File: config.mk
export PLATFORM = asap7
export DESIGN_NAME = instruction_fetch_unit
export DESIGN_NICKNAME = d
export VERILOG_FILES = /design/src/rtl/instruction_fetch_unit_pkg.sv /design/src/rtl/instruction_fetch_unit_fetch_buffer.sv /design/src/rtl/instruction_fetch_unit.sv
export SDC_FILE = /design/constraint.sdc
export NUM_CORES = 1
export LEC_CHECK = 0
export BUFFER_PORTS_ARGS = -buffer_cell BUFx2_ASAP7_75t_R
export CAP_MARGIN = 20
export CELL_PAD_IN_SITES_DETAIL_PLACEMENT = 2
export CELL_PAD_IN_SITES_GLOBAL_PLACEMENT = 2
export CORE_UTILIZATION = 43
export CORNER = BC
export CTS_CLUSTER_DIAMETER = 8
export CTS_CLUSTER_SIZE = 28
export DETAILED_ROUTE_END_ITERATION = 8
export PLACE_DENSITY_LB_ADDON = 0.1
export SETUP_SLACK_MARGIN = 5.0
export SLEW_MARGIN = 15
export SYNTH_ARGS = -nofsm -noshare
export SYNTH_HDL_FRONTEND = slang
export SYNTH_SLANG_ARGS = --single-unit
export TNS_END_PERCENT = 100
File: constraint.sdc
# times in ps, capacitances in fF
create_clock -name clk -period 401 [get_ports clk]
set_clock_uncertainty 20 [all_clocks]
set_input_delay 80.2 -clock clk [delete_from_list [all_inputs] [get_ports clk]]
set_output_delay 80.2 -clock clk [all_outputs]
set_load 0.5 [all_outputs]
File: src/rtl/instruction_fetch_unit_pkg.sv
// Shared constants, counter type and credit helper for the instruction fetch unit.
package instruction_fetch_unit_pkg;

  localparam logic [31:0] NOP_INSTR       = 32'h0000_0013;
  localparam logic [2:0]  FETCH_BUF_DEPTH = 3'd2;

  typedef logic [1:0] cnt_t;

  // Room for one more request once this cycle's pop is taken into account.
  function automatic logic credit_ok(input cnt_t occ, input cnt_t outstanding, input logic pop);
    logic [2:0] used;
    used = {1'b0, occ} + {1'b0, outstanding};
    return (used < (FETCH_BUF_DEPTH + {2'b00, pop}));
  endfunction

endpackage

File: src/rtl/instruction_fetch_unit_fetch_buffer.sv
// Two-entry FIFO of {PC, word}. Entry 0 is the head and reads back as NOP/0 when empty,
// so the head outputs come straight from registers.
module fetch_buffer
  import instruction_fetch_unit_pkg::*;
#(
  parameter int PC_WIDTH = 32
) (
  input  logic                clk,
  input  logic                rst_n,
  input  logic                push,
  input  logic [PC_WIDTH-1:0] push_pc,
  input  logic [31:0]         push_word,
  input  logic                pop,
  input  logic                flush,
  output cnt_t                occ,
  output logic [PC_WIDTH-1:0] head_pc,
  output logic [31:0]         head_word
);

  logic [PC_WIDTH-1:0] head_pc_r, tail_pc_r, head_pc_n_s, tail_pc_n_s;
  logic [31:0]         head_word_r, tail_word_r, head_word_n_s, tail_word_n_s;
  cnt_t                occ_r, occ_n_s;

  // Next-state for head/tail entries and occupancy; flush wins over push and pop.
  always_comb begin
    head_pc_n_s   = head_pc_r;
    head_word_n_s = head_word_r;
    tail_pc_n_s   = tail_pc_r;
    tail_word_n_s = tail_word_r;
    occ_n_s       = occ_r;
    if (flush) begin
      occ_n_s       = 2'd0;
      head_pc_n_s   = {PC_WIDTH{1'b0}};
      head_word_n_s = NOP_INSTR;
    end else begin
      case ({push, pop})
        2'b10: begin
          if (occ_r == 2'd0) begin
            head_pc_n_s   = push_pc;
            head_word_n_s = push_word;
            occ_n_s       = 2'd1;
          end else if (occ_r == 2'd1) begin
            tail_pc_n_s   = push_pc;
            tail_word_n_s = push_word;
            occ_n_s       = 2'd2;
          end else begin
            occ_n_s = occ_r;
          end
        end
        2'b01: begin
          if (occ_r == 2'd2) begin
            head_pc_n_s   = tail_pc_r;
            head_word_n_s = tail_word_r;
            occ_n_s       = 2'd1;
          end else begin
            head_pc_n_s   = {PC_WIDTH{1'b0}};
            head_word_n_s = NOP_INSTR;
            occ_n_s       = 2'd0;
          end
        end
        2'b11: begin
          // Occupancy is unchanged; the new word lands behind whatever remains.
          if (occ_r == 2'd2) begin
            head_pc_n_s   = tail_pc_r;
            head_word_n_s = tail_word_r;
            tail_pc_n_s   = push_pc;
            tail_word_n_s = push_word;
          end else begin
            head_pc_n_s   = push_pc;
            head_word_n_s = push_word;
            occ_n_s       = 2'd1;
          end
        end
        default: occ_n_s = occ_r;
      endcase
    end
  end

  // Buffer state registers.
  always_ff @(posedge clk or negedge rst_n) begin
    if (!rst_n) begin
      head_pc_r   <= {PC_WIDTH{1'b0}};
      head_word_r <= NOP_INSTR;
      tail_pc_r   <= {PC_WIDTH{1'b0}};
      tail_word_r <= 32'h0000_0000;
      occ_r       <= 2'd0;
    end else begin
      head_pc_r   <= head_pc_n_s;
      head_word_r <= head_word_n_s;
      tail_pc_r   <= tail_pc_n_s;
      tail_word_r <= tail_word_n_s;
      occ_r       <= occ_n_s;
    end
  end

  assign occ       = occ_r;
  assign head_pc   = head_pc_r;
  assign head_word = head_word_r;

endmodule

File: src/rtl/instruction_fetch_unit.sv
// Fetch stage: PC, credit-limited PMEM requests, stale-response discard on redirect,
// and a 2-entry buffer presenting words to the decoder.
module instruction_fetch_unit
  import instruction_fetch_unit_pkg::*;
#(
  parameter int                  PC_WIDTH     = 32,
  parameter logic [PC_WIDTH-1:0] RESET_VECTOR = PC_WIDTH'(32'h0000_0000)
) (
  input  logic                clk,
  input  logic                rst_n,
  output logic                pmem_req,
  output logic [PC_WIDTH-1:0] pmem_addr,
  input  logic                pmem_ready,
  input  logic                pmem_rvalid,
  input  logic [31:0]         pmem_rdata,
  output logic [31:0]         instr,
  output logic [PC_WIDTH-1:0] instr_pc,
  output logic                instr_valid,
  input  logic                instr_ready,
  input  logic                redirect_valid,
  input  logic [PC_WIDTH-1:0] redirect_pc
);

  localparam logic [PC_WIDTH-1:0] PC_STEP  = PC_WIDTH'(32'd4);
  localparam logic [PC_WIDTH-1:0] PC_RESET = {RESET_VECTOR[PC_WIDTH-1:2], 2'b00};

  logic [PC_WIDTH-1:0] pc_r, pc_n_s;
  cnt_t                outstanding_r, outstanding_n_s;
  cnt_t                discard_r, discard_n_s;
  cnt_t                occ_s;
  logic [PC_WIDTH-1:0] rq_pc_r [2];
  logic                rq_wr_r, rq_rd_r;
  logic                pop_s, accept_s, rsp_s, push_s;
  logic                unused_redirect_lsb_s;

  assign unused_redirect_lsb_s = ^redirect_pc[1:0];

  assign instr_valid = (occ_s != 2'd0);
  assign pop_s       = instr_valid && instr_ready;
  // Held low while in reset so no request escapes before release.
  assign pmem_req    = rst_n && !redirect_valid && credit_ok(occ_s, outstanding_r, pop_s);
  assign pmem_addr   = pc_r;
  assign accept_s    = pmem_req && pmem_ready;
  assign rsp_s       = pmem_rvalid && (outstanding_r != 2'd0);
  assign push_s      = rsp_s && (discard_r == 2'd0) && !redirect_valid;

  // Next PC, in-flight count and discard count; redirect overrides everything.
  always_comb begin
    pc_n_s          = pc_r;
    outstanding_n_s = outstanding_r;
    discard_n_s     = discard_r;
    case ({accept_s, rsp_s})
      2'b10:   outstanding_n_s = outstanding_r + 2'd1;
      2'b01:   outstanding_n_s = outstanding_r - 2'd1;
      default: outstanding_n_s = outstanding_r;
    endcase
    if (redirect_valid) begin
      pc_n_s      = {redirect_pc[PC_WIDTH-1:2], 2'b00};
      discard_n_s = outstanding_n_s;
    end else begin
      if (accept_s) begin
        pc_n_s = pc_r + PC_STEP;
      end else begin
        pc_n_s = pc_r;
      end
      if (rsp_s && (discard_r != 2'd0)) begin
        discard_n_s = discard_r - 2'd1;
      end else begin
        discard_n_s = discard_r;
      end
    end
  end

  // PC and counter registers.
  always_ff @(posedge clk or negedge rst_n) begin
    if (!rst_n) begin
      pc_r          <= PC_RESET;
      outstanding_r <= 2'd0;
      discard_r     <= 2'd0;
    end else begin
      pc_r          <= pc_n_s;
      outstanding_r <= outstanding_n_s;
      discard_r     <= discard_n_s;
    end
  end

  // Request-PC queue; stale entries retire alongside their discarded responses.
  always_ff @(posedge clk or negedge rst_n) begin
    if (!rst_n) begin
      rq_pc_r[0] <= {PC_WIDTH{1'b0}};
      rq_pc_r[1] <= {PC_WIDTH{1'b0}};
      rq_wr_r    <= 1'b0;
      rq_rd_r    <= 1'b0;
    end else begin
      if (accept_s) begin
        rq_pc_r[rq_wr_r] <= pc_r;
        rq_wr_r          <= ~rq_wr_r;
      end
      if (rsp_s) begin
        rq_rd_r <= ~rq_rd_r;
      end
    end
  end

  fetch_buffer #(
    .PC_WIDTH (PC_WIDTH)
  ) u_fetch_buffer (
    .clk       (clk),
    .rst_n     (rst_n),
    .push      (push_s),
    .push_pc   (rq_pc_r[rq_rd_r]),
    .push_word (pmem_rdata),
    .pop       (pop_s),
    .flush     (redirect_valid),
    .occ       (occ_s),
    .head_pc   (instr_pc),
    .head_word (instr)
  );

endmodule

File: asap7_excerpts/config.mk
# Some lines of asap7/config.mk
# A value set with ?= is a default, which the design's own settings replace.
export DONT_USE_CELLS          = *x1p*_ASAP7* *xp*_ASAP7*
export DONT_USE_CELLS          += SDF* ICG*
export PLACE_DENSITY ?= 0.60
export MIN_ROUTING_LAYER       ?= M2
export MIN_CLK_ROUTING_LAYER   ?= M4
export MAX_ROUTING_LAYER       ?= M7
File: asap7_excerpts/tech.lef
# Some lines of asap7/lef/asap7_tech_1x_201209.lef
LAYER M2
  TYPE ROUTING ;
  DIRECTION HORIZONTAL ;
  WIDTH 0.018 ;
  PITCH 0.045 0.036 ;
END M2
LAYER M3
  TYPE ROUTING ;
  DIRECTION VERTICAL ;
  PITCH 0.036 ;
  WIDTH 0.018 ;
END M3
LAYER M4
  TYPE ROUTING ;
  DIRECTION HORIZONTAL ;
  PITCH 0.048 ;
  WIDTH 0.024 ;
END M4
LAYER M5
  TYPE ROUTING ;
  DIRECTION VERTICAL ;
  PITCH 0.048 ;
  WIDTH 0.024 ;
END M5
LAYER M6
  TYPE ROUTING ;
  DIRECTION HORIZONTAL ;
  PITCH 0.064 ;
  WIDTH 0.032 ;
END M6
LAYER M7
  TYPE ROUTING ;
  DIRECTION VERTICAL ;
  PITCH 0.064 ;
  WIDTH 0.032 ;
  TYPE ROUTING ;
  DIRECTION VERTICAL ;
END M7
# Some lines of asap7/lef/asap7sc7p5t_28_R_1x_220121a.lef
SITE asap7sc7p5t
  CLASS CORE ;
  SIZE 0.054 BY 0.270 ;
END asap7sc7p5t
File: asap7_excerpts/setRC.tcl
# Some lines of asap7/setRC.tcl
# Resistance in kohm and capacitance in fF, per um of wire. Final timing uses extracted values instead.
set_layer_rc -layer M2 -resistance 4.62311E-02 -capacitance 1.84542E-01
set_layer_rc -layer M3 -resistance 3.63251E-02 -capacitance 1.53955E-01
set_layer_rc -layer M4 -resistance 2.03083E-02 -capacitance 1.89434E-01
set_layer_rc -layer M5 -resistance 1.93005E-02 -capacitance 1.71593E-01
set_layer_rc -layer M6 -resistance 1.18619E-02 -capacitance 1.76146E-01
set_layer_rc -layer M7 -resistance 1.25311E-02 -capacitance 1.47030E-01
set_wire_rc -signal -resistance 3.23151E-02 -capacitance 1.73323E-01
set_wire_rc -clock -resistance 5.13971E-02 -capacitance 1.44549E-01
File: asap7_excerpts/cells.lib
/* An excerpt, not the whole library; the values are those that the flow read. It holds, for a
   selection of cell families, the type with the most instances after synthesis of the first run.
   Some cells of the worst setup path after synthesis of the first run are included. Delay tables
   are given for some arcs of that path. Where several tables fit an arc's edges, the slowest sets
   its delay; tables that set no delay on this path are left out. Units and nominal conditions, the
   same in each file, are given once. Other cells, attributes and tables are omitted. */
/* asap7/lib/NLDM/asap7sc7p5t_AO_RVT_FF_nldm_211120.lib.gz */
library (asap7sc7p5t_AO_RVT_FF_nldm_211120) {
  delay_model : table_lookup;
  capacitive_load_unit (1,ff);
  leakage_power_unit : "1pW";
  time_unit : "1ps";
  voltage_unit : "1V";
  nom_temperature : 0;
  nom_voltage : 0.77;
  operating_conditions (PVT_0P77V_0C) {
    process : 1;
    temperature : 0;
    voltage : 0.77;
  }
  lu_table_template (delay_template_7x7_x1) {
    variable_1 : input_net_transition;
    variable_2 : total_output_net_capacitance;
  }
  cell (AO21x1_ASAP7_75t_R) {
    area : 0.08748;
    pin (Y) {
      direction : output;
      function : "(A1 * A2) + (B)";
      timing () {
        related_pin : "B";
        timing_sense : positive_unate;
        timing_type : combinational;
        when : "(!A1 * A2)";
        cell_rise (delay_template_7x7_x1) {
          index_1 ("5, 10, 20, 40, 80, 160, 320");
          index_2 ("0.72, 1.44, 2.88, 5.76, 11.52, 23.04, 46.08");
          values ( \
            "10.343, 12.4777, 16.3956, 24.0208, 39.1377, 69.298, 129.574", \
            "11.8318, 13.9384, 17.8686, 25.4949, 40.6422, 70.8095, 131.094", \
            "13.9533, 16.1035, 20.0729, 27.7224, 42.8609, 73.0289, 133.312", \
            "16.7949, 18.9545, 22.9151, 30.5959, 45.7958, 75.9679, 136.258", \
            "20.3276, 22.5761, 26.5879, 34.2678, 49.4493, 79.7124, 140.036", \
            "24.4726, 26.9243, 31.0385, 38.7229, 53.9251, 84.197, 144.622", \
            "28.6874, 31.5124, 35.9731, 43.7917, 58.9716, 89.3005, 149.705" \
          );
        }
      }
    }
    pin (A1) {
      direction : input;
      capacitance : 0.620008;
    }
    pin (A2) {
      direction : input;
      capacitance : 0.634173;
    }
    pin (B) {
      direction : input;
      capacitance : 0.634463;
    }
  }
}
/* asap7/lib/NLDM/asap7sc7p5t_INVBUF_RVT_FF_nldm_220122.lib.gz */
library (asap7sc7p5t_INVBUF_RVT_FF_nldm_211120) {
  lu_table_template (delay_template_7x7_x1) {
    variable_1 : input_net_transition;
    variable_2 : total_output_net_capacitance;
  }
  cell (BUFx2_ASAP7_75t_R) {
    area : 0.0729;
    pin (Y) {
      direction : output;
      function : "A";
      timing () {
        related_pin : "A";
        timing_sense : positive_unate;
        timing_type : combinational;
        cell_rise (delay_template_7x7_x1) {
          index_1 ("5, 10, 20, 40, 80, 160, 320");
          index_2 ("1.44, 2.88, 5.76, 11.52, 23.04, 46.08, 92.16");
          values ( \
            "12.833, 15.1458, 19.2469, 27.0069, 42.2618, 72.6543, 133.354", \
            "14.375, 16.6819, 20.7855, 28.5441, 43.7948, 74.1835, 134.892", \
            "17.1077, 19.4002, 23.4934, 31.2509, 46.5124, 76.8973, 137.61", \
            "20.8177, 23.184, 27.2907, 35.1222, 50.3904, 80.7705, 141.482", \
            "25.6039, 28.1015, 32.3042, 40.0777, 55.4388, 85.8452, 146.558", \
            "31.6728, 34.398, 38.8072, 46.5747, 61.8341, 92.0182, 152.527", \
            "38.4882, 41.6179, 46.4592, 54.3858, 69.8277, 100.137, 160.306" \
          );
        }
      }
    }
    pin (A) {
      direction : input;
      capacitance : 0.577042;
    }
  }
  cell (INVx1_ASAP7_75t_R) {
    area : 0.04374;
    leakage_power () {
      value : 32.6162;
    }
    pin (Y) {
      direction : output;
      function : "!A";
    }
    pin (A) {
      direction : input;
      capacitance : 0.683716;
    }
  }
}
/* asap7/lib/NLDM/asap7sc7p5t_SIMPLE_RVT_FF_nldm_211120.lib.gz */
library (asap7sc7p5t_SIMPLE_RVT_FF_nldm_250407) {
  lu_table_template (delay_template_7x7) {
    variable_1 : input_net_transition;
    variable_2 : total_output_net_capacitance;
  }
  cell (NAND2x1_ASAP7_75t_R) {
    area : 0.08748;
    cell_leakage_power : 73.0228;
    leakage_power () {
      value : 73.0228;
    }
    pin (Y) {
      direction : output;
      function : "(!A) + (!B)";
    }
    pin (A) {
      direction : input;
      capacitance : 1.07898;
    }
    pin (B) {
      direction : input;
      capacitance : 1.08055;
    }
  }
  cell (NOR2x1_ASAP7_75t_R) {
    area : 0.08748;
    pin (Y) {
      direction : output;
      function : "(!A * !B)";
      timing () {
        related_pin : "B";
        timing_sense : negative_unate;
        timing_type : combinational;
        cell_fall (delay_template_7x7) {
          index_1 ("5, 10, 20, 40, 80, 160, 320");
          index_2 ("0.72, 1.44, 2.88, 5.76, 11.52, 23.04, 46.08");
          values ( \
            "5.76459, 7.58798, 11.061, 17.8188, 31.1867, 57.8425, 111.108", \
            "7.09374, 9.07232, 12.5792, 19.3799, 32.7821, 59.4597, 112.744", \
            "8.81029, 11.4265, 15.6103, 22.5113, 35.9617, 62.696, 115.993", \
            "11.1162, 14.5169, 20.0074, 28.5541, 42.3803, 69.1332, 122.453", \
            "14.1667, 18.6409, 25.8586, 37.1815, 54.4579, 82.1005, 135.469", \
            "18.2503, 24.149, 33.5791, 48.4299, 71.3225, 106.142, 161.47", \
            "23.5388, 31.4111, 43.8414, 63.4648, 93.5587, 139.744, 209.659" \
          );
        }
      }
    }
    pin (A) {
      direction : input;
      capacitance : 1.08944;
    }
    pin (B) {
      direction : input;
      capacitance : 1.10419;
    }
  }
}
/* asap7/lib/NLDM/asap7sc7p5t_SEQ_RVT_FF_nldm_220123.lib */
library (asap7sc7p5t_SEQ_RVT_FF_nldm_220123) {
  cell (DFFASRHQNx1_ASAP7_75t_R) {
    area : 0.37908;
    leakage_power () {
      value : 190.671;
    }
    pin (QN) {
      direction : output;
      function : "IQN";
    }
    pin (CLK) {
      direction : input;
      capacitance : 0.503152;
    }
    pin (D) {
      direction : input;
      capacitance : 0.623429;
    }
    pin (RESETN) {
      direction : input;
      capacitance : 0.802909;
    }
    pin (SETN) {
      direction : input;
      capacitance : 1.16446;
    }
    ff (IQN,IQNN) {
      clear : "!SETN";
      clocked_on : "CLK";
      next_state : "!D";
      preset : "!RESETN";
    }
  }
}
Yosys cells after proc, flatten, opt, wreduce, memory -nomap -nowiden
Index checks and enable logic that the tools add are counted.
Operators by class
  add/subtract/negate cells: 6
  magnitude comparators: 4
  equality and inequality tests: 13
  multiplexer cells: 35
  bitwise gates (word level): 5
  reduce and logical (&&, ||, !) cells: 22
Operators by type and width (count)
  $mux 32: 20
  $pmux 32 s3: 2
  $pmux 32 s2: 2
  $bwmux 64: 1
  $add 32x3->32 const B: 1
  $demux 32 s1: 1
  $mux 2: 6
  $reduce_bool 2->1: 6
  $logic_and 1x1->1: 9
  $eq 2x2->1 const B: 4
  $eq 2x1->1 const B: 3
  $pmux 2 s3: 1
  $reduce_and 5->1: 1
  $ge 2x2->1 const B: 2
  $logic_not 2->1: 2
  $ne 2x1->1 const B: 2
  $ne 4x2->1 const B: 1
  $not 1->2: 2
  $pmux 2 s2: 1
  $reduce_bool 4->1: 1
  $sub 2x1->2 const B: 2
  $add 2x1->3 const A: 1
  $add 2x2->3: 1
  $lt 3x3->1: 1
  other kinds (10): 12
Word-level totals
  register bits after elaboration: 232
  bits of input ports: 70
  logic and storage cells: 97

Logic depth before layout (Yosys ltp)
Gate-level depths: netlist of the first run.
  word-level depth: 9
  mapped depth: 10
  gate-level depth less buffers: 6

Cells and area by module
From an unflattened synthesis of the first run, not the netlist that was laid out.
Unflattened totals
  cell total of the unflattened synthesis: 1225
  area total of the unflattened synthesis: 186.362 um2
Modules (own cells, without submodules)
  fetch_buffer: instances 1, cells an instance 677, area each 109.729 um2
  instruction_fetch_unit: instances 1, cells an instance 548, area each 76.632 um2

Worst setup path before layout of the first run
Ideal clock, no wire load.
  path kind: input to register
  start: input port instr_ready
  end: register pc_r[15] (netlist: pmem_addr[15])
  setup time: 14.8 ps
  data arrival time: 258.6 ps
  required time: 366.2 ps
  path slack: 107.6 ps
  stages on the path: 9
  cells stage by stage: BUFx2 OA211x2 NOR2x1 OR5x1 BUFx2 BUFx3 OR4x1 AOI221x1 AO21x1
Between the ends
  cells in the longest elaborated chain, start to end: 6
Ends and longest elaborated chain
  from (decl): RTL line instruction_fetch_unit.sv:19  | input logic instr_ready,
  $logic_and 1x1->1: RTL line instruction_fetch_unit.sv:39  | assign pop_s = instr_valid && instr_ready;
  $add 2x1->3: RTL line instruction_fetch_unit_pkg.sv:13  | return (used < (FETCH_BUF_DEPTH + {2'b00, pop}));
  $lt 3x3->1: RTL line instruction_fetch_unit_pkg.sv:13
  $logic_and 1x1->1: RTL line instruction_fetch_unit.sv:41  | assign pmem_req = rst_n && !redirect_valid && credit_ok(occ_s, outstanding_r, pop_s);
  $logic_and 1x1->1: RTL line instruction_fetch_unit.sv:43  | assign accept_s = pmem_req && pmem_ready;
  $reduce_bool 2->1 (no source line)
  to (signal assigned): RTL line instruction_fetch_unit.sv:81  | pc_r <= pc_n_s;
  to (decl): RTL line instruction_fetch_unit.sv:27  | logic [PC_WIDTH-1:0] pc_r, pc_n_s;
Every way passes these cells.
A chain may end at the register's enable or synchronous reset.

Worst setup path in the final report of the first run
  start: register u_fetch_buffer.occ_r[1] (netlist: u_fetch_buffer.occ[1])
  end: output port pmem_req
Between the ends
  cells in the longest elaborated chain, start to end: 5
  elaborated cells on any way between the ends: 6
  classes of those cells: add/sub: 2; order compare: 1; reduce/logical: 3
Ends and longest elaborated chain
  from (decl): RTL line instruction_fetch_unit_fetch_buffer.sv:22  | cnt_t occ_r, occ_n_s;
  from (signal assigned): RTL line instruction_fetch_unit_fetch_buffer.sv:92  | occ_r <= occ_n_s;
  $reduce_bool 2->1: RTL line instruction_fetch_unit.sv:38  | assign instr_valid = (occ_s != 2'd0);
  $logic_and 1x1->1: RTL line instruction_fetch_unit.sv:39
  $add 2x1->3: RTL line instruction_fetch_unit_pkg.sv:13
  $lt 3x3->1 *: RTL line instruction_fetch_unit_pkg.sv:13
  $logic_and 1x1->1 *: RTL line instruction_fetch_unit.sv:41
  to (decl): RTL line instruction_fetch_unit.sv:11  | output logic pmem_req,
Every way passes the cells marked *; elsewhere a longest branch is shown, timed or not.

Use of the excerpt's cells after synthesis of the first run
Cells by type
  DFFASRHQNx1: count 223, area of all instances 84.535 um2
  INVx1: count 138, area of all instances 6.036 um2
  NAND2x1: count 130, area of all instances 11.372 um2
  AO21x1: count 95, area of all instances 8.311 um2
  BUFx2: count 78, area of all instances 5.686 um2
  NOR2x1: count 76, area of all instances 6.648 um2
  types not in the excerpt (29): count 387, area of all instances 45.490 um2
  total: count 1127, area of all instances 168.078 um2

Slew, load and delay along the worst setup path after synthesis of the first run
Ideal clock, no wire load.
Launch
  path kind: input to register
  arrival at the input port: 80.2 ps
Arcs
  BUFx2: timing arc A to Y, edges rise to rise, slew at the input 0.0 ps, fanout 7, load 6.06 fF, cell delay 18.1 ps
  OA211x2: timing arc A2 to Y, edges rise to rise, slew at the input 20.8 ps, fanout 2, load 1.68 fF, cell delay 23.6 ps
  NOR2x1: timing arc B to Y, edges rise to fall, slew at the input 11.5 ps, fanout 1, load 0.56 fF, cell delay 6.9 ps
  OR5x1: timing arc E to Y, edges fall to fall, slew at the input 11.3 ps, fanout 1, load 0.58 fF, cell delay 31.9 ps
  BUFx2: timing arc A to Y, edges fall to fall, slew at the input 10.5 ps, fanout 9, load 5.81 fF, cell delay 21.3 ps
  BUFx3: timing arc A to Y, edges fall to fall, slew at the input 17.4 ps, fanout 10, load 8.14 fF, cell delay 22.4 ps
  OR4x1: timing arc B to Y, edges fall to fall, slew at the input 16.7 ps, fanout 2, load 1.53 fF, cell delay 29.3 ps
  AOI221x1: timing arc A2 to Y, edges fall to rise, slew at the input 14.6 ps, fanout 1, load 0.63 fF, cell delay 12.1 ps
  AO21x1: timing arc B to Y, edges rise to rise, slew at the input 16.1 ps, fanout 1, load 0.62 fF, cell delay 12.8 ps
End of the path
  data arrival time: 258.6 ps
  required time: 366.2 ps
  path slack: 107.6 ps

==> metrics.cfg, run 1 <==
[drt]
wl_um = 3950
vias_per_cell = 7.11
route.vias.total = 11900
detail_route.iter0.violations = 275
drc_errors = 0
route.antenna.remaining_nets = 0
drt-pass1-iter-count = 4
detail_route.wl_per_cell_um = 2.37

[run]
drv_cap = 0

[setup_path]
slowest_cell_on_crit_path = DFFASRHQNx1
crit_path_end_kind = output pin
worst-endpoint-required_ps = 301
cp_max_fo = 11
critical_path.cell_chain = OA211x2, OR2x2, AND3x1, BUFx2
cp_top_family = flip-flops
critical_path_arrival_ps = 241
buf_inv_on_cp = 1
critPathKind = reg -> out
timing.critical_path.from_type = register
cpPeakStageDelay_ps = 72

[power_and_ir_drop]
power_density_nw_per_um2 = 14300
total_leakage_power_nw = 91.6
vdd.ir_drop.worst_mv = 3.44

[logic_synthesis]
netlist_area_um2 = 168
netlist-cell-type-count = 35
yosys_most_used_dff = DFFASRHQNx1
post_synth.cell_area_avg_um2 = 0.149
synth_cells = 1127
yosysMostFrequentCell = DFFASRHQNx1
synth.top_cell.area_share_pct = 50.3
ys_async_sr_fraction_pct = 100
netlist_top_cells_area = DFFASRHQNx1 (50%), NAND2x1 (6.8%), AOI211x1 (6.3%), OA21x2 (6.3%), AO21x1 (4.9%)
part_of_the_yosys_area_used_for_sequential_elements_pct = 50.3
synth.top_cells.by_count = DFFASRHQNx1 (223), INVx1 (138), NAND2x1 (130), OA21x2 (104), AO21x1 (95)
yosys_warnings = 1
post_synthesis_sequential_element_count = 223
netlist.top_cell.by_area = DFFASRHQNx1

[cts]
htreeDepth = 1
cts_tree = done
clock_sink_count = 223
clk_pin_slew_ps = 16
cts_buffers = 19
clkLatencyLatePin_ps = 73
cts_post_setup_buffers_inserted = 0
clock_tree.buffer_depth = 3
ctsRootBufferMaster = BUFx4

[timing]
min_period_over_period_pct = 85.0
tightest_slew_ps = 324
setup_repair_after_global_routing_missed_its_margin = no
highest_achievable_clock_rate_mhz = 2930
worst_case_setup_margin_in_the_final_layout_ps = 60.3
finalWorstPathRequiredPeriod_ps = 341
total_negative_setup_slacks_ps = 0
final_slew_viol_count = 18
finalSetupViolCount = 0
hold_violations = 0
max-slew-margin-rel_pct = -1.23
final.hold.worst_slack_ps = 4.65

[floorplanning]
design.core.area_um2 = 383
die_y_um = 21.8
floorplan.initialDensity_pct = 43.9
die_w_um = 21.8
die_area_um2 = 474
fp-row-count = 72
num_io_pins = 168

[grt]
first_pass_grt_wire_length_um = 6180
global_route.usage.total_pct = 9.84
grt-busiest-layer = M2
grt_start_max_net_pins = 105
globalRoutem3Util_pct = 20.4
grt_use_m4_pct = 2.49
global_route.overflow_total = 0
via_count_of_the_first_global_routing_pass = 11400
grt_use_m2_pct = 23.6

[run_status]
violated_checks = max-slew violations
status = finished, violations left

[worst_hold_path]
min_path_type = in -> reg

[layout]
final_design_instance_area_without_fill_um2 = 198
utilization_pct = 51.8
drive_above_1_share_pct = 31.3
area_delta_synth_final_pct = 18.1
antenna_cells = 0
num-nets-final = 1582

[placement]
placement.io_buffers = 163
hpwlAfterDp_um = 2720
pre_cts_slack_ps = 45.0
finalWeightedCongestion = 0.540
post_place_cell_area_um2 = 191

[area by class of cell]
| class | instances | area, um2 |
|---|---|---|
| Inverter | 138 | 6.04 |
| Multi-Input combinational cell | 676 | 70.9 |
| Tie cell | 225 | 9.84 |
| Tap cell | 144 | 4.20 |
| Timing Repair Buffer | 229 | 17.7 |
| Fill cell | 2598 | 185 |
| Clock inverter | 10 | 1.41 |
| Clock buffer | 23 | 3.88 |
| Sequential cell | 223 | 84.5 |
[per-stage QoR]
stage	total power, W	instances
6_report	0.00284	1668
4_1_cts	0.00286	1652
2_1_floorplan	0.00206	1350
3_3_place_gp	0.00225	1599
3_5_place_dp	0.00227	1599
5_1_grt	0.00295	1668
[layout by cell type, fill, tap and decap left out, types with 8 or more instances in the layout]
cell	instances
TIEHIx1	223
BUFx2	199
OA21x2	104
NOR2x1	76
OR2x2	13
NAND2x1	129
BUFx8	16
AO32x1	11
AO21x1	95
BUFx3	21
AOI211x1	61
OR3x1	41
INVx1	138
DFFASRHQNx1	223
XNOR2x2	8
BUFx6f	9
AND3x1	8
AND2x2	17
OA211x2	68
[layer usage]
| metal | up-vias | wire length [um] |
|---|---|---|
| M7 | - | 0 |
| M5 | 0 | 72 |
| M4 | 89 | 269 |
| M3 | 527 | 1960 |
| M6 | 0 | 0 |
| M1 | 4343 | - |
| M2 | 6902 | 1640 |
[worst paths after layout]
kind	from	endpoint	slack, ps	depth (start not counted)
max	u_fetch_buffer.occ[1]	pmem_req	60	4
min	pmem_rdata[29]	u_fetch_buffer.tail_word_r[29]	5	2
max reg2reg	u_fetch_buffer.occ[1]	rq_pc_r[16]	76	6
min reg2reg	u_fetch_buffer.head_pc[1]	u_fetch_buffer.head_pc[1]	21	1
max in group asynchronous	rst_n	u_fetch_buffer.head_word[0]	156	4
min in group asynchronous	rst_n	rq_pc_r[47]	15	3
[logic make-up (layout without fill, tap and decap cells)]
logic type	after synthesis	count (layout)	share of synthesized area (%)
other	2	225	0.0520
and+or+nand+nor	306	306	16.3
buffers and inverters	226	400	7.51
DFF	223	223	50.3
xor gates and xnor gates	8	8	0.763
AOI/OAI and AO/OA	362	362	25.0
[where the power goes]
part           leakage, nW  total (W)  switching, W  internal [W]
clock network         4.22   0.000591      0.000320      0.000271
logic                 60.6    0.00103      0.000481      0.000545
registers             26.7    0.00123      0.000170       0.00106
total                 91.6    0.00284      0.000971       0.00187
[flip-flops by register name, summed over array words and instances, names as in the netlist, 30 cells and up]
| name | cells |
|---|---|
| pmem_addr | 30 |
| u_fetch_buffer.tail_pc_r | 30 |
| u_fetch_buffer.head_pc | 31 |
| rq_pc_r | 60 |
| u_fetch_buffer.head_word | 32 |
| u_fetch_buffer.tail_word_r | 32 |
[timing repair]
| action | CTS | global route |
|---|---|---|
| gates resized for setup | 0 | 0 |
| hold endpoints to repair | 39 | 16 |
| hold buffers | 20 | 16 |
Note: power is estimated with default switching activity, not from simulation.
==> run 2: changes to the inputs <==
--- a/config.mk
+++ b/config.mk
@@ -9,7 +9,7 @@
 export CAP_MARGIN = 20
 export CELL_PAD_IN_SITES_DETAIL_PLACEMENT = 2
 export CELL_PAD_IN_SITES_GLOBAL_PLACEMENT = 2
-export CORE_UTILIZATION = 43
+export CORE_UTILIZATION = 36
 export CORNER = BC
 export CTS_CLUSTER_DIAMETER = 8
 export CTS_CLUSTER_SIZE = 28
==> constraint.sdc (replaced) <==
# times in ps, capacitances in fF
create_clock -name clk -period 310 [get_ports clk]
set_clock_uncertainty 20 [all_clocks]
set_input_delay 62 -clock clk [delete_from_list [all_inputs] [get_ports clk]]
set_output_delay 62 -clock clk [all_outputs]
set_load 0.5 [all_outputs]
==> run 2 against run 1 <==
  * The flow now finishes without violations
  * Worst setup slack got worse by 48 ps
  * Utilization decreased by 6.1 points
  * Sequential cell count unchanged
  * Register-to-register slack got worse by 56 ps
  * Critical path depth unchanged
  * Highest routed layer unchanged
==> metrics.cfg, run 2 (synthesized netlist as in run 1, its figures left out) <==
[run_status]
status = completed

[layout]
area_delta_synth_final_pct = 24.9
n_fill_cell = 2916  ; +12%
area_taken_by_multi_input_logic_gates_um2 = 70.9  ; unchanged
antenna_cells = 0  ; unchanged
layout_commonest_cell = BUFx2
drive_above_1_share_pct = 34.8  ; +3.5 points
seqCellArea_um2 = 84.5  ; unchanged
most-common-layout-cells = BUFx2 (264), DFFASRHQNx1 (223), TIEHIx1 (223)
largest_register_ff_count = 60  ; unchanged
final_design_instance_area_without_fill_um2 = 210  ; +5.8%
num-nets-final = 1663  ; +5.1%
max_flop_register = rq_pc_r

[drt]
route.vias.total = 12300  ; +3.7%
dr_wl_m4_um = 260  ; -3.3%
wl_m3_um = 2110  ; +7.6%
vias_per_cell = 6.97  ; -2.0%
detail_route.wl_per_cell_um = 2.42  ; +2.2%
route.antenna.remaining_nets = 0  ; unchanged
wl_m2_um = 1800  ; +9.7%
drc_errors = 0  ; unchanged
detail_route.iter0.violations = 203  ; -26%
drt-pass1-iter-count = 3  ; -1
wl_um = 4270  ; +8.2%

[floorplanning]
num_io_pins = 168  ; unchanged
design.core.area_um2 = 460  ; +20%
floorplan.initialDensity_pct = 36.6  ; -7.3 points
die_y_um = 23.6  ; +8.4%
die_area_um2 = 557  ; +18%
die_w_um = 23.6  ; +8.4%
fp-row-count = 79  ; +9.7%

[timing]
finalSetupViolCount = 0  ; unchanged
max-slew-margin-rel_pct = 42.9  ; +44 points
tightest_slew_ps = 183  ; -141 ps
hold_violations = 0  ; unchanged
finalWorstPathRequiredPeriod_ps = 298
min_period_over_period_pct = 96.1
setup_repair_after_global_routing_missed_its_margin = no
highest_achievable_clock_rate_mhz = 3360
worst_case_setup_margin_in_the_final_layout_ps = 12.2  ; -48.1 ps
final_slew_viol_count = 0  ; -18
total_negative_setup_slacks_ps = 0  ; unchanged

[cts]
clock_tree.buffer_depth = 3  ; unchanged
ctsRootBufferMaster = BUFx8
clkLatencyLatePin_ps = 69  ; -4 ps
cts_buffers = 20  ; +1
postCtsHoldBufs = 100  ; +400%
cts_tree = done
clk_pin_slew_ps = 11  ; -5 ps
clock_sink_count = 223  ; unchanged
htreeDepth = 1  ; unchanged
cts_post_setup_buffers_inserted = 0  ; unchanged
post_cts_sizing_count = 0  ; unchanged

[placement]
post_place_cell_area_um2 = 193  ; +1.3%
hpwlAfterDp_um = 2840  ; +4.3%
placement.io_buffers = 163  ; unchanged
pre_cts_slack_ps = 11.0  ; -34.0 ps
finalWeightedCongestion = 0.518  ; -4.1%

[worst_hold_path]
min_path_type = in -> reg

[grt]
global_route.overflow_total = 0  ; unchanged
first_pass_grt_wire_length_um = 6590  ; +6.7%
via_count_of_the_first_global_routing_pass = 12000  ; +5.4%
global_route.usage.total_pct = 9.12  ; -0.72 points
grt_start_max_net_pins = 79  ; -25%

[setup_path]
worst-endpoint-required_ps = 228  ; -73 ps
critical_path_arrival_ps = 216  ; -25 ps
cp_max_fo = 7  ; -4
critPathKind = reg -> out
timing.critical_path.from_type = register
crit_path_end_kind = output pin

[power_and_ir_drop]
power_density_nw_per_um2 = 19500  ; +36%
total_leakage_power_nw = 101  ; +9.7%
vdd.ir_drop.worst_mv = 7.30  ; +110%

[run]
drv_cap = 0  ; unchanged

## run 2: cell count changes in the layout (fill, tap and decap cells not counted), moves of 2 or more
cell | before | now
BUFx16f | 0 | 18
BUFx12 | 3 | 0
BUFx4 | 3 | 0
BUFx2 | 199 | 264
CKINVDCx6p67 | 1 | 3
BUFx8 | 16 | 3
BUFx6f | 9 | 18
BUFx3 | 21 | 25
## run 2: report_power, final
group	total (W)	internal [W]	switching (W)
clock network	0.00114	0.000617	0.000518
logic	0.00138	0.000738	0.000642
registers	0.00158	0.00137	0.000213
total	0.00410	0.00273	0.00137
## run 2: path summary, 6_finish.rpt
check,start,endpoint,slack [ps],cells after the start
setup / recovery,u_fetch_buffer.occ[1],pmem_req,12,4
hold / removal,pmem_rdata[2],u_fetch_buffer.tail_word_r[2],3,3
setup reg to reg,pmem_addr[5],pmem_addr[18],20,6
min in group asynchronous,rst_n,rq_pc_r[48],8,3
max in group asynchronous,rst_n,u_fetch_buffer.head_word[0],164,3
hold reg to reg,u_fetch_buffer.head_pc[1],u_fetch_buffer.head_pc[1],23,1
## run 2: per-stage QoR
step | cells | power, W | hold WS [ps] | utilization, %
final | 1765 | 0.00410 | 3.06 | 45.7
after global routing | 1765 | 0.00425 | 0.108 | 45.7
after CTS | 1763 | 0.00413 | 0.0177 | 45.6
after detailed placement | 1627 | 0.00296 | 21.0 | 42.0
after global placement | 1627 | 0.00295 | 20.6 | 42.0
after floorplan | 1350 | 0.00267 | 16.2 | -
## run 2: area by class of cell
cell class                      instances  area share, %
Inverter                              138           2.88
Clock buffer                           21           3.00
Tap cell                              158           2.19
Timing Repair Buffer                  309           11.7
Sequential cell                       223           40.3
Tie cell                              225           4.69
Multi-Input combinational cell        676           33.8
Clock inverter                         15           1.47
## run 2: critical path, cell delays in order, from the launching register on
cell and delay (ps):
DFFASRHQNx1 61, OA211x2 42, OR2x2 19, AND3x1 13
BUFx2 13
## run 2: metal layers
layer	share of wire, %	GRT usage [%]	vias up
M7	0	0	-
M6	0	0	0
M5	2.2	1.55	0
M4	6.1	1.92	103
M3	49	19.0	467
M2	42	21.9	7224
M1	-	-	4507
==> run 3: changes to the inputs <==
--- a/config.mk
+++ b/config.mk
@@ -7,10 +7,11 @@
 export LEC_CHECK = 0
 export BUFFER_PORTS_ARGS = -buffer_cell BUFx2_ASAP7_75t_R
 export CAP_MARGIN = 20
-export CELL_PAD_IN_SITES_DETAIL_PLACEMENT = 2
-export CELL_PAD_IN_SITES_GLOBAL_PLACEMENT = 2
-export CORE_UTILIZATION = 36
+export CELL_PAD_IN_SITES_DETAIL_PLACEMENT = 1
+export CELL_PAD_IN_SITES_GLOBAL_PLACEMENT = 1
+export CORE_UTILIZATION = 44
 export CORNER = BC
+export CTS_BUF_LIST = BUFx2_ASAP7_75t_R BUFx4_ASAP7_75t_R BUFx8_ASAP7_75t_R
 export CTS_CLUSTER_DIAMETER = 8
 export CTS_CLUSTER_SIZE = 28
 export DETAILED_ROUTE_END_ITERATION = 8
==> run 3 against run 2 <==
  * Critical path depth unchanged
  * Worst hold slack improved by 2.1 ps
  * Register-to-register slack about the same
  * Critical endpoint unchanged
  * Highest routed layer unchanged
==> metrics.cfg, run 3 (synthesized netlist as in run 1, its figures left out) <==
[run_status]
status = completed

[layout]
num-nets-final = 1673  ; +0.60%
max_flop_register = rq_pc_r
utilization_pct = 54.4  ; +8.7 points
post_layout_nonfiller_instances = 1757  ; -0.45%
drive_above_1_share_pct = 35.1  ; +0.24 points
antenna_cells = 0  ; unchanged
layout_commonest_cell = BUFx2
largest_register_ff_count = 60  ; unchanged
n_fill_cell = 2637  ; -9.6%
most-common-layout-cells = BUFx2 (275), DFFASRHQNx1 (223), TIEHIx1 (223)
area_taken_by_multi_input_logic_gates_um2 = 70.9  ; unchanged
seqCellArea_um2 = 84.5  ; unchanged
area_delta_synth_final_pct = 22.6

[cts]
cts_tree = done
clkLatencyLatePin_ps = 71  ; +3 ps
ctsRootBufferMaster = BUFx4
clock_sink_count = 223  ; unchanged
clk_pin_slew_ps = 18  ; +7 ps
htreeDepth = 1  ; unchanged
post_cts_sizing_count = 0  ; unchanged
clock_tree.buffer_depth = 3  ; unchanged
cts_buffers = 17  ; -15%

[setup_path]
rrSetupSlack_ps = 19  ; about the same
worst-endpoint-required_ps = 228  ; about the same
r2r_worst_path_depth = 7  ; +1
critPathKind = reg -> out
critical_path_arrival_ps = 212  ; -4 ps
reg2reg_launch_point = outstanding_r[0]
crit_path_end_kind = output pin
worst_r2r_endpoint = u_fetch_buffer.head_word[28]
worst_setup_path_startpoint = u_fetch_buffer.occ[1]
timing.critical_path.from_type = register
setup.worst_path.end = pmem_req
cp_max_fo = 4  ; -3

[drt]
wl_um = 3880  ; -9.1%
detail_route.iter0.violations = 262  ; +29%
detail_route.wl_per_cell_um = 2.21  ; -8.7%
vias_per_cell = 6.93  ; -0.52%
dr_wl_m4_um = 327  ; +26%
route.vias.total = 12200  ; -0.97%
drt-pass1-iter-count = 4  ; +1
drc_errors = 0  ; unchanged
wl_m3_um = 1930  ; -8.6%
wl_m2_um = 1530  ; -15%
route.antenna.remaining_nets = 0  ; unchanged
maxUsedRoutingLayer = M5

[power_and_ir_drop]
total_leakage_power_nw = 98.4  ; -2.0%
vdd.ir_drop.worst_mv = 4.15  ; -43%
power_density_nw_per_um2 = 17600  ; -9.8%
total_power_w = 0.00363  ; -12%

[timing]
finalSetupViolCount = 0  ; unchanged
max-slew-margin-rel_pct = 45.8  ; +2.8 points
tightest_slew_ps = 173  ; -9.10 ps
final_slew_viol_count = 0  ; unchanged
hold_violations = 0  ; unchanged
finalWorstPathRequiredPeriod_ps = 294  ; -4.17 ps
total_negative_setup_slacks_ps = 0  ; unchanged
final.hold.worst_slack_ps = 5.12  ; +2.07 ps
min_period_over_period_pct = 94.7  ; -1.3 points
setup_repair_after_global_routing_missed_its_margin = no
highest_achievable_clock_rate_mhz = 3410  ; +1.4%

[placement]
hpwlAfterDp_um = 2630  ; -7.5%
finalWeightedCongestion = 0.540  ; +4.2%
placed_cells = 1611  ; -0.98%
placement.io_buffers = 163  ; unchanged

[run]
drv_cap = 0  ; unchanged

[grt]
via_count_of_the_first_global_routing_pass = 11600  ; -3.4%
global_route.overflow_total = 0  ; unchanged
global_route.usage.total_pct = 10.1  ; +0.99 points
first_pass_grt_wire_length_um = 6110  ; -7.4%
grt_start_max_net_pins = 110  ; +39%

[floorplanning]
design.core.area_um2 = 379  ; -18%
fp-row-count = 72  ; -8.9%
die_area_um2 = 464  ; -17%
die_w_um = 21.5  ; -8.7%
floorplan.initialDensity_pct = 44.4  ; +7.8 points
num_io_pins = 168  ; unchanged
die_y_um = 21.5  ; -8.7%

[worst_hold_path]
min_path_type = in -> async

[run 3: cell types whose count changed in the layout (fill, tap and decap cells not counted), moves of 2 or more]
cell,previous run,this run
INVx4,4,2
BUFx2,264,275
BUFx4,0,3
CKINVDCx6p67,3,1
CKINVDCx8,2,0
BUFx8,3,18
BUFx16f,18,0
INVx5,3,0
BUFx3,25,29
[run 3: per-layer routing]
layer	up-vias	global-route usage, %
M3	625	21.1
M2	6940	24.4
M5	0	1.63
M4	94	2.20
M1	4523	-
M6	0	0
M7	-	0
[run 3: critical path: stages, from the launching register on]
cell	delay, ps
DFFASRHQNx1	56
OA211x2	40
OR2x2	19
AND3x1	13
BUFx2	13
[run 3: power by group]
group / leakage, nW / switching [W] / internal (W)
Combinational: 68.2 / 0.000630 / 0.000735
Sequential: 26.7 / 0.000215 / 0.00137
Clock: 3.49 / 0.000374 / 0.000307
[run 3: timing repair]
action | in CTS | in global routing
endpoints found under the setup margin | 1 | 1
setup buffers | 1 | 5
hold endpoints to repair | 101 | 0
hold buffers | 111 | 0
[run 3: metrics by stage]
step / cell area [um2] / worst slack [ps]
2_1_floorplan: 178 / 34.8
3_3_place_gp: 193 / 12.7
3_5_place_dp: 193 / 11.6
4_1_cts: 206 / 5.19
5_1_grt: 206 / 7.89
6_report: 206 / 16.3
[run 3: how the worst min path moves through the flow]
stage | startpoint | end | slack [ps] | depth (start not counted)
floorplan | rst_n | u_fetch_buffer.head_word[0] | 16 | 0
global placement | u_fetch_buffer.head_pc[1] | u_fetch_buffer.head_pc[1] | 21 | 1
detailed placement | u_fetch_buffer.head_pc[1] | u_fetch_buffer.head_pc[1] | 21 | 1
CTS | redirect_pc[2] | pmem_addr[2] | 3 | 4
global route | redirect_pc[14] | pmem_addr[14] | 1 | 4
finish | rst_n | pmem_addr[30] | 5 | 3
[run 3: cell type report]
type	count	area share [%]
multi-input cells	676	34.4
clock inverters	6	0.481
well taps	144	2.04
tie cells	225	4.78
clock buffers	23	1.75
inverters	138	2.93
flip-flops and latches	223	41.0
repair buffers	322	12.6
